--- src/rtl/mips_mem_arbiter_if.sv ---
// Bus bundle for mips_mem_arbiter: fetch and load/store requester channels plus the memory port.
// slave is the arbiter's view; master is the core/memory side that surrounds it.
interface mips_mem_arbiter_if #(
  parameter int unsigned ADDR_WIDTH = 32,
  parameter int unsigned DATA_WIDTH = 32
);
  localparam int unsigned STRB_WIDTH = DATA_WIDTH / 8;

  logic                  inst_req_valid;
  logic                  inst_req_ready;
  logic [ADDR_WIDTH-1:0] inst_addr;
  logic                  inst_rdata_valid;
  logic                  inst_rdata_ready;
  logic [DATA_WIDTH-1:0] inst_rdata;

  logic                  data_req_valid;
  logic                  data_req_ready;
  logic [ADDR_WIDTH-1:0] data_addr;
  logic                  data_wen;
  logic [STRB_WIDTH-1:0] data_wstrb;
  logic [DATA_WIDTH-1:0] data_wdata;
  logic                  data_rdata_valid;
  logic                  data_rdata_ready;
  logic [DATA_WIDTH-1:0] data_rdata;

  logic                  mem_req_valid;
  logic                  mem_req_ready;
  logic [ADDR_WIDTH-1:0] mem_addr;
  logic                  mem_wen;
  logic [STRB_WIDTH-1:0] mem_wstrb;
  logic [DATA_WIDTH-1:0] mem_wdata;
  logic                  mem_rsp_valid;
  logic                  mem_rsp_ready;
  logic [DATA_WIDTH-1:0] mem_rdata;

  modport slave (
    input  inst_req_valid, inst_addr, inst_rdata_ready,
    output inst_req_ready, inst_rdata_valid, inst_rdata,
    input  data_req_valid, data_addr, data_wen, data_wstrb, data_wdata, data_rdata_ready,
    output data_req_ready, data_rdata_valid, data_rdata,
    output mem_req_valid, mem_addr, mem_wen, mem_wstrb, mem_wdata, mem_rsp_ready,
    input  mem_req_ready, mem_rsp_valid, mem_rdata
  );

  modport master (
    output inst_req_valid, inst_addr, inst_rdata_ready,
    input  inst_req_ready, inst_rdata_valid, inst_rdata,
    output data_req_valid, data_addr, data_wen, data_wstrb, data_wdata, data_rdata_ready,
    input  data_req_ready, data_rdata_valid, data_rdata,
    input  mem_req_valid, mem_addr, mem_wen, mem_wstrb, mem_wdata, mem_rsp_ready,
    output mem_req_ready, mem_rsp_valid, mem_rdata
  );
endinterface

--- src/rtl/mips_mem_arbiter.sv ---
// Shares the single memory port between instruction fetch and load/store, one transaction at a time.
// Optional: define MIPS_ARB_RR_EN for round-robin arbitration instead of fixed data-over-fetch.
module mips_mem_arbiter #(
  parameter int unsigned ADDR_WIDTH = 32,
  parameter int unsigned DATA_WIDTH = 32
) (
  input logic               mips_cpu_clk,
  input logic               mips_cpu_reset,
  mips_mem_arbiter_if.slave bus
);
  localparam int unsigned STRB_WIDTH = DATA_WIDTH / 8;

  typedef enum logic [2:0] {StIdle, StReqI, StReqD, StRspI, StRspD} state_e;

  state_e                r_state;
  logic [ADDR_WIDTH-1:0] r_addr;
  logic                  r_wen;
  logic [STRB_WIDTH-1:0] r_wstrb;
  logic [DATA_WIDTH-1:0] r_wdata;

  logic w_idle;
  logic w_grant_d;
  logic w_acc_i;
  logic w_acc_d;

`ifdef MIPS_ARB_RR_EN
  logic r_last_grant;  // 1 = data won the previous acceptance
  assign w_grant_d = bus.data_req_valid & (~bus.inst_req_valid | ~r_last_grant);
`else
  assign w_grant_d = bus.data_req_valid;
`endif

  assign w_idle             = (r_state == StIdle) & ~mips_cpu_reset;
  assign bus.data_req_ready = w_idle & w_grant_d;
  assign bus.inst_req_ready = w_idle & ~w_grant_d & bus.inst_req_valid;
  assign w_acc_d            = bus.data_req_valid & bus.data_req_ready;
  assign w_acc_i            = bus.inst_req_valid & bus.inst_req_ready;

  always_ff @(posedge mips_cpu_clk) begin
    if (mips_cpu_reset) begin
      r_state <= StIdle;
      r_addr  <= '0;
      r_wen   <= 1'b0;
      r_wstrb <= '0;
      r_wdata <= '0;
`ifdef MIPS_ARB_RR_EN
      r_last_grant <= 1'b0;
`endif
    end else begin
      unique case (r_state)
        StIdle: begin
          if (w_acc_d) begin
            r_addr  <= bus.data_addr;
            r_wen   <= bus.data_wen;
            r_wstrb <= bus.data_wstrb;
            r_wdata <= bus.data_wdata;
            r_state <= StReqD;
`ifdef MIPS_ARB_RR_EN
            r_last_grant <= 1'b1;
`endif
          end else if (w_acc_i) begin
            r_addr  <= bus.inst_addr;
            r_wen   <= 1'b0;
            r_wstrb <= '0;
            r_wdata <= '0;
            r_state <= StReqI;
`ifdef MIPS_ARB_RR_EN
            r_last_grant <= 1'b0;
`endif
          end
        end
        StReqI: if (bus.mem_req_ready) r_state <= StRspI;
        // Stores have no response phase.
        StReqD: if (bus.mem_req_ready) r_state <= r_wen ? StIdle : StRspD;
        StRspI: if (bus.mem_rsp_valid & bus.mem_rsp_ready) r_state <= StIdle;
        StRspD: if (bus.mem_rsp_valid & bus.mem_rsp_ready) r_state <= StIdle;
        default: r_state <= StIdle;
      endcase
    end
  end

  assign bus.mem_req_valid = (r_state == StReqI) | (r_state == StReqD);
  assign bus.mem_addr      = r_addr;
  assign bus.mem_wen       = r_wen;
  assign bus.mem_wstrb     = r_wstrb;
  assign bus.mem_wdata     = r_wdata;

  assign bus.mem_rsp_ready = (r_state == StRspI) ? bus.inst_rdata_ready :
                             (r_state == StRspD) ? bus.data_rdata_ready : 1'b0;

  assign bus.inst_rdata_valid = (r_state == StRspI) & bus.mem_rsp_valid;
  assign bus.inst_rdata       = (r_state == StRspI) ? bus.mem_rdata : '0;
  assign bus.data_rdata_valid = (r_state == StRspD) & bus.mem_rsp_valid;
  assign bus.data_rdata       = (r_state == StRspD) ? bus.mem_rdata : '0;
endmodule

--- src/flat_wrapper.sv ---
// flat-port wrapper written by rule: the top's interface ports become plain ports
module mips_mem_arbiter_flat 
#(
  parameter int unsigned ADDR_WIDTH = 32,
  parameter int unsigned DATA_WIDTH = 32
)
  (mips_cpu_clk, mips_cpu_reset, bus_inst_req_valid, bus_inst_addr, bus_inst_rdata_ready, bus_inst_req_ready, bus_inst_rdata_valid, bus_inst_rdata, bus_data_req_valid, bus_data_addr, bus_data_wen, bus_data_wstrb, bus_data_wdata, bus_data_rdata_ready, bus_data_req_ready, bus_data_rdata_valid, bus_data_rdata, bus_mem_req_valid, bus_mem_addr, bus_mem_wen, bus_mem_wstrb, bus_mem_wdata, bus_mem_rsp_ready, bus_mem_req_ready, bus_mem_rsp_valid, bus_mem_rdata);
  mips_mem_arbiter_if #(.ADDR_WIDTH(ADDR_WIDTH), .DATA_WIDTH(DATA_WIDTH)) bus_i ();
  input logic mips_cpu_clk;
  input logic mips_cpu_reset;
  input wire logic [$bits(bus_i.inst_req_valid)-1:0] bus_inst_req_valid;
  input wire logic [$bits(bus_i.inst_addr)-1:0] bus_inst_addr;
  input wire logic [$bits(bus_i.inst_rdata_ready)-1:0] bus_inst_rdata_ready;
  output wire logic [$bits(bus_i.inst_req_ready)-1:0] bus_inst_req_ready;
  output wire logic [$bits(bus_i.inst_rdata_valid)-1:0] bus_inst_rdata_valid;
  output wire logic [$bits(bus_i.inst_rdata)-1:0] bus_inst_rdata;
  input wire logic [$bits(bus_i.data_req_valid)-1:0] bus_data_req_valid;
  input wire logic [$bits(bus_i.data_addr)-1:0] bus_data_addr;
  input wire logic [$bits(bus_i.data_wen)-1:0] bus_data_wen;
  input wire logic [$bits(bus_i.data_wstrb)-1:0] bus_data_wstrb;
  input wire logic [$bits(bus_i.data_wdata)-1:0] bus_data_wdata;
  input wire logic [$bits(bus_i.data_rdata_ready)-1:0] bus_data_rdata_ready;
  output wire logic [$bits(bus_i.data_req_ready)-1:0] bus_data_req_ready;
  output wire logic [$bits(bus_i.data_rdata_valid)-1:0] bus_data_rdata_valid;
  output wire logic [$bits(bus_i.data_rdata)-1:0] bus_data_rdata;
  output wire logic [$bits(bus_i.mem_req_valid)-1:0] bus_mem_req_valid;
  output wire logic [$bits(bus_i.mem_addr)-1:0] bus_mem_addr;
  output wire logic [$bits(bus_i.mem_wen)-1:0] bus_mem_wen;
  output wire logic [$bits(bus_i.mem_wstrb)-1:0] bus_mem_wstrb;
  output wire logic [$bits(bus_i.mem_wdata)-1:0] bus_mem_wdata;
  output wire logic [$bits(bus_i.mem_rsp_ready)-1:0] bus_mem_rsp_ready;
  input wire logic [$bits(bus_i.mem_req_ready)-1:0] bus_mem_req_ready;
  input wire logic [$bits(bus_i.mem_rsp_valid)-1:0] bus_mem_rsp_valid;
  input wire logic [$bits(bus_i.mem_rdata)-1:0] bus_mem_rdata;
  assign bus_i.inst_req_valid = bus_inst_req_valid;
  assign bus_i.inst_addr = bus_inst_addr;
  assign bus_i.inst_rdata_ready = bus_inst_rdata_ready;
  assign bus_inst_req_ready = bus_i.inst_req_ready;
  assign bus_inst_rdata_valid = bus_i.inst_rdata_valid;
  assign bus_inst_rdata = bus_i.inst_rdata;
  assign bus_i.data_req_valid = bus_data_req_valid;
  assign bus_i.data_addr = bus_data_addr;
  assign bus_i.data_wen = bus_data_wen;
  assign bus_i.data_wstrb = bus_data_wstrb;
  assign bus_i.data_wdata = bus_data_wdata;
  assign bus_i.data_rdata_ready = bus_data_rdata_ready;
  assign bus_data_req_ready = bus_i.data_req_ready;
  assign bus_data_rdata_valid = bus_i.data_rdata_valid;
  assign bus_data_rdata = bus_i.data_rdata;
  assign bus_mem_req_valid = bus_i.mem_req_valid;
  assign bus_mem_addr = bus_i.mem_addr;
  assign bus_mem_wen = bus_i.mem_wen;
  assign bus_mem_wstrb = bus_i.mem_wstrb;
  assign bus_mem_wdata = bus_i.mem_wdata;
  assign bus_mem_rsp_ready = bus_i.mem_rsp_ready;
  assign bus_i.mem_req_ready = bus_mem_req_ready;
  assign bus_i.mem_rsp_valid = bus_mem_rsp_valid;
  assign bus_i.mem_rdata = bus_mem_rdata;
  mips_mem_arbiter #(.ADDR_WIDTH(ADDR_WIDTH), .DATA_WIDTH(DATA_WIDTH)) u_core (.mips_cpu_clk(mips_cpu_clk), .mips_cpu_reset(mips_cpu_reset), .bus(bus_i));
endmodule
--- config.mk ---
export PLATFORM = ihp-sg13g2
export DESIGN_NAME = mips_mem_arbiter_flat
export DESIGN_NICKNAME = d
export VERILOG_FILES = /design/src/rtl/mips_mem_arbiter_if.sv /design/src/rtl/mips_mem_arbiter.sv /design/src/flat_wrapper.sv
export SDC_FILE = /design/constraint.sdc
export NUM_CORES = 1
export LEC_CHECK = 0
export ABC_AREA = 1
export BUFFER_PORTS_ARGS = -buffer_cell sg13g2_buf_1
export CAP_MARGIN = 20
export CORE_MARGIN = 20
export CORE_UTILIZATION = 49
export CTS_CLUSTER_DIAMETER = 120
export DETAILED_ROUTE_END_ITERATION = 6
export HOLD_SLACK_MARGIN = 0.06
export PLACE_DENSITY = 0.95
export SETUP_SLACK_MARGIN = 0.02
export SYNTH_ARGS = -nofsm -noshare
export SYNTH_HDL_FRONTEND = slang
export SYNTH_SLANG_ARGS = --single-unit
--- constraint.sdc ---
create_clock -name mips_cpu_clk -period 1.7 [get_ports mips_cpu_clk]
set_input_delay 0.17 -clock mips_cpu_clk [delete_from_list [all_inputs] [get_ports mips_cpu_clk]]
set_output_delay 0.17 -clock mips_cpu_clk [all_outputs]
set_load 0.005 [all_outputs]
=== Word level (Yosys, flattened, before mapping) ===
Cells that the tools add are included.

* Eq/ne operators: 8
* Multiplexer cells: 19
* Bitwise gates (word level): 12
* Reduce and logical (&&, ||, !) cells: 5

{| class="wikitable"
|+ Operator list
! cell !! number
|-
| 32-bit 2-to-1 mux || 6
|-
| 3-bit 2-to-1 mux || 6
|-
| 3-bit case mux with 4 select lines || 1
|-
| 1-bit AND || 9
|-
| 4-bit 2-to-1 mux || 2
|-
| 3-bit by 2-bit equality test with 1-bit output, second input constant || 2
|-
| 1-bit 2-to-1 mux || 4
|-
| 2-bit inequality test, second input constant || 2
|-
| 4-bit AND reduction || 1
|-
| 3-bit by 1-bit equality test with 1-bit output, second input constant || 1
|-
| 3-bit equality test, second input constant || 1
|-
| 3-bit zero test || 1
|-
| 3-bit by 1-bit inequality test with 1-bit output, second input constant || 1
|-
| 2-bit by 1-bit inequality test with 1-bit output, second input constant || 1
|-
| 1-bit inverter || 2
|-
| 2-bit AND reduction || 1
|-
| 2-bit nonzero test || 1
|-
| 2-bit OR reduction || 1
|-
| 1-bit OR || 1
|}

* Flip-flop bits (word level): 72
* Input port bits: 141
* Output and inout bits: 139
* Word-level logic and storage cells: 49

=== Longest topological paths before layout ===
* Depth after elaboration: 8
* Depth in mapped cells: 10
* Depth with buffers taken out: 9

=== Worst setup path after synthesis ===
No wires, ideal clock.

* Path kind: register to register
* From: register u_core.r_state[2]
* To: register u_core.r_addr[14] (netlist: u_core.bus.mem_addr[14])
* Library setup time: 0.126 ns
* Arrival time: 0.899 ns
* Required time: 1.574 ns
* Path slack: 0.674 ns
* Cell stages (with the launch flop): 9
* Path buffers: 1
* Clock period less this slack: 1.026 ns
* Path through: dfrbpq_1 nor2_1 nand3_1 inv_2 nand2_2 buf_8 nand2b_2 nand3_1 a21oi_1

* Cells in the longest elaborated chain, start to end: 7
* Elaborated cells between the ends (all ways): 10
* Classes of those cells: mux: 1; bitwise: 6; reduce/logical: 3

{| class="wikitable"
|+ Ends and longest elaborated chain
! element !! line !! source
|-
| from (decl) || mips_mem_arbiter.sv:15 || <nowiki>state_e r_state;</nowiki>
|-
| from (signal assigned) || mips_mem_arbiter.sv:41 || <nowiki>r_state <= StIdle;</nowiki>
|-
| from (signal assigned) || mips_mem_arbiter.sv:57 || <nowiki>r_state <= StReqD;</nowiki>
|-
| from (signal assigned) || mips_mem_arbiter.sv:66 || <nowiki>r_state <= StReqI;</nowiki>
|-
| 3-bit zero test * || mips_mem_arbiter.sv:33, mips_mem_arbiter.sv:50 ||
|-
| 1-bit AND || mips_mem_arbiter.sv:33 || <nowiki>assign w_idle = (r_state == StIdle) & ~mips_cpu_reset;</nowiki>
|-
| 1-bit AND (2 in series) || mips_mem_arbiter.sv:35 || <nowiki>assign bus.inst_req_ready = w_idle & ~w_grant_d & bus.inst_req_valid;</nowiki>
|-
| 1-bit AND || mips_mem_arbiter.sv:37 || <nowiki>assign w_acc_i = bus.inst_req_valid & bus.inst_req_ready;</nowiki>
|-
| 2-bit nonzero test (no source line) || n/a ||
|-
| 2-bit AND reduction (no source line) || n/a ||
|-
| to (signal assigned) || mips_mem_arbiter.sv:53 || <nowiki>r_addr <= bus.data_addr;</nowiki>
|-
| to (signal assigned) || mips_mem_arbiter.sv:62 || <nowiki>r_addr <= bus.inst_addr;</nowiki>
|-
| to (decl) || mips_mem_arbiter.sv:16 || <nowiki>logic [ADDR_WIDTH-1:0] r_addr;</nowiki>
|}

Every way passes the cells marked *; elsewhere a longest branch is shown, timed or not.
A chain may end at the register's enable or synchronous reset.

=== Final worst setup path ===
* From: register u_core.r_state[2]
* To: output port bus_data_req_ready

* Cells in the longest elaborated chain, start to end: 3

{| class="wikitable"
|+ Ends and longest elaborated chain
! element !! line !! source
|-
| 3-bit zero test || mips_mem_arbiter.sv:33 ||
|-
| 1-bit AND || mips_mem_arbiter.sv:33 ||
|-
| 1-bit AND || mips_mem_arbiter.sv:34 || <nowiki>assign bus.data_req_ready = w_idle & w_grant_d;</nowiki>
|-
| to (decl) || flat_wrapper.sv:23 || <nowiki>output wire logic [$bits(bus_i.data_req_ready)-1:0] bus_data_req_ready;</nowiki>
|}

No other way between the ends.

==> impl_metrics.csv <==
group,metric,value,unit
run_status,status,"finished, violations left",
run_status,violations,"max-fanout violations",
yosys,synth_area_leaders,"dfrbpq_1 (47%), nand2b_2 (12%), nor2_1 (10%)",
global_routing,antenna_found_initial,0,
sta,tns,0,ns
floorplanning,die_x,163,µm
global_routing,grt_max_degree,17,
yosys,synthDistinctLibCells,24,
sta,slew_viol_final,0,
worst_setup_path,path_class,"reg -> out",
routing,dr.pass1.iters,4,
floorplanning,io-pin-count,280,
yosys,synth_flop_cell,"dfrbpq_1",
routing,via_count,4733,
sta,final_hold_viol_count,0,
clocking,clk_pin_slew,0.03,ns
routing,drc,0,
worst_setup_path,cp-end-kind,"output port",
hold_path,hp-class,"in -> reg",
global_routing,grt-ovfl-total,0,
job,maxCapViolCount,0,
worst_setup_path,r2r-start,"u_core.r_state[2]",
routing,routedWlPerCell,27.0,µm
sta,fmax,635,MHz
worst_setup_path,crit_path_start_kind,"register",
hold_path,min_to,"u_core.bus.mem_addr[12]",
power_and_ir_drop,leakage,0.279,µW
power_and_ir_drop,ir_drop,0.0145,V
worst_setup_path,cp_cell_sequence,"nor2_1 -> nand3_1 -> inv_2 -> nand2_2 -> inv_8 -> buf_2 -> buf_2 -> buf_1",
yosys,synth.cell_area,7460,µm²
power_and_ir_drop,combPwrFrac,25.7,%
power_and_ir_drop,p_per_area,484,nW/µm²
power_and_ir_drop,netSwitchingFraction,25.8,%
sta,setup_viol,0,
global_routing,grt_pass1_wl,35200,µm
sta,fin_crit_sh,92.7,%
worst_setup_path,cp_data_arrival_time,1.41,ns
routing,drtIter0Drc,294,
worst_setup_path,crit_path_frequent_cell,"buf_2",
worst_setup_path,critPathMaxFanout,8,
routing,drt_wl_total,24800,µm
sta,drv_fanout,1,
yosys,synth_seq_cells,72,
floorplanning,start_util,51.8,%
global_routing,grt_use_total,12.2,%
power_and_ir_drop,p_switching,1380,µW
worst_setup_path,critical_path.top_delay_family,"buffers and inverters",
worst_setup_path,r2r_cells,9,
cells_and_area,fin_util,76.5,%
sta,min_period,1.58,ns
yosys,ys_warn_count,1,
floorplanning,tap_cells,0,
worst_setup_path,slowest_delay,0.21,ns
cells_and_area,design_area,11000,µm²
yosys,yosys.area.top_type_share,47.3,%
yosys,synth.most_common_cell,"nor2_1",
sta,clock_skew,0.00538,ns
floorplanning,dieArea,26700,µm²
sta,worst_pin_slew,0.255,ns
sta,max_slew_margin,89.8,%
floorplanning,die_h,163,µm
hold_path,hp-start,"bus_data_addr[12]",
clocking,cts-root-buf,"buf_4",
place,placed_area,9960,µm²
yosys,synth_top_area_cell,"dfrbpq_1",
global_routing,grt_pass1_vias,4591,
routing,ant_nets,0,
worst_setup_path,rr_endpoint,"u_core.bus.mem_wdata[20]",
yosys,yosysSeqAreaShare,47.3,%
worst_setup_path,crit_required,1.53,ns
clocking,cts_buffers,17,
clocking,cts.sinks,72,
worst_setup_path,critPathSlowestCell,"dfrbpq_1",
power_and_ir_drop,seq_power_share,51.7,%
clocking,clock_latency,0.33,ns
power_and_ir_drop,p_int,3950,µW
yosys,synthCells,488,
power_and_ir_drop,clockPowerShare,22.6,%
clocking,cts_tree,"built",
hold_path,hold-path-cell-count,4,
worst_setup_path,crit_buf_inv,5,
routing,via_per_inst,5.14,
yosys,synth_commonest_cells,"nor2_1 (106), dfrbpq_1 (72), nand2b_2 (62)",
clocking,cts_buffer_depth,2,
place,gp_congestion,0.600,
sta,rsz0062_at_grt,"yes",
floorplanning,rows,31,
place,hpwlAfterDp,19300,µm
cells_and_area,syn2layout_area_growth,47.6,%
floorplanning,core,14400,µm²
cells_and_area,fin_nets,1055,
worst_setup_path,r2r_slack,0.28,ns
cells_and_area,drive_gt1_share,10.7,%
clocking,ctsHtreeMaxLevel,4,
yosys,avgSynthCellArea,15.3,µm²
place,numPortBuffers,279,
cells_and_area,n_antenna_cell,0,
-- layout make-up --
class	instances	area, µm²
clock inverters	8	43.5
fillers	654	3390
multi-input cells	337	3210
clock buffers	17	392
tie cells	72	523
flip-flops and latches	72	3530
inverters	43	270
repair buffers	371	3050
-- stage by stage --
step / power [µW] / std cells / setup WS [ns] / hold slack [ns]
floorplan: 3570 / 559 / 0.674 / 0.290
global placement: 4000 / 858 / 0.344 / 0.292
detailed placement: 4050 / 858 / 0.312 / 0.295
CTS: 5290 / 920 / 0.0577 / 0.0855
global route: 5570 / 920 / -0.00131 / 0.0928
finish: 5320 / 920 / 0.124 / 0.107
-- how the worst max path moves through the flow --
stage               cells past startpoint                        to  slack, ns               from
CTS                                     8        bus_data_req_ready       0.06  u_core.r_state[2]
detailed placement                     10   u_core.bus.mem_wdata[4]       0.31     mips_cpu_reset
finish                                  8        bus_data_req_ready       0.12  u_core.r_state[2]
floorplan                               8   u_core.bus.mem_addr[14]       0.67  u_core.r_state[2]
global placement                        7  u_core.bus.mem_wdata[23]       0.34     mips_cpu_reset
global route                            8        bus_data_req_ready     -0.001  u_core.r_state[2]
-- registers in the layout (all words and copies together) (netlist names) --
register and count:
u_core.bus.mem_wen 1, u_core.bus.mem_wdata 32, u_core.r_state 3, u_core.bus.mem_addr 32
u_core.bus.mem_wstrb 4
-- metal layers --
layer | GRT usage (%) | vias up | wire length [µm]
Metal1 | - | 2404 | -
Metal2 | 31.9 | 2120 | 12400
Metal3 | 17.3 | 209 | 10500
Metal4 | 1.51 | 0 | 1950
Metal5 | 0 | - | 0
-- layout by cell type (no fill, tap or decap), drive strengths merged, types with 5 or more instances in the layout --
cell type / Yosys / layout
nor3: 5 / 5
nor2: 106 / 106
nand2b: 66 / 66
nor2b: 5 / 5
buf: 35 / 351
a21oi: 33 / 33
tiehi: 1 / 72
dfrbpq: 72 / 72
inv: 43 / 51
a22oi: 37 / 37
nand3: 36 / 36
dlygate4sd3: 0 / 37
nand2: 47 / 47
-- power by group through the flow --
stage	sequential (µW)	clock, µW	combinational, µW
floorplan	2760	0	818
CTS	2740	1210	1340
global route	2770	1290	1510
finish	2750	1210	1370
detailed placement	2770	0	1280
global placement	2760	0	1250
-- tightest hold or removal path, delay by kind of cell --
kind,cells,cell delay (ns)
AND/OR/NAND/NOR,2,0.13
buffers and inverters,1,0.05
AO/OA/AOI/OAI,1,0.05
-- cells by family after synthesis --
kind of cell           Yosys count  share of synthesized area, %
AO/OA/AOI/OAI                   71                          9.52
buffers and inverters           78                          9.75
flip-flops                      72                          47.3
other                            1                        0.0973
AND/OR/NAND/NOR                266                          33.3
-- repair_timing --
action                                  4_1_cts  5_1_grt
endpoints found under the hold margin        37        0
endpoints found under the setup margin        0       22
setup buffers                                 0        0
hold buffers                                 37        0
resized for setup                             0        4
No activity file was read; power rests on OpenSTA's default activity.
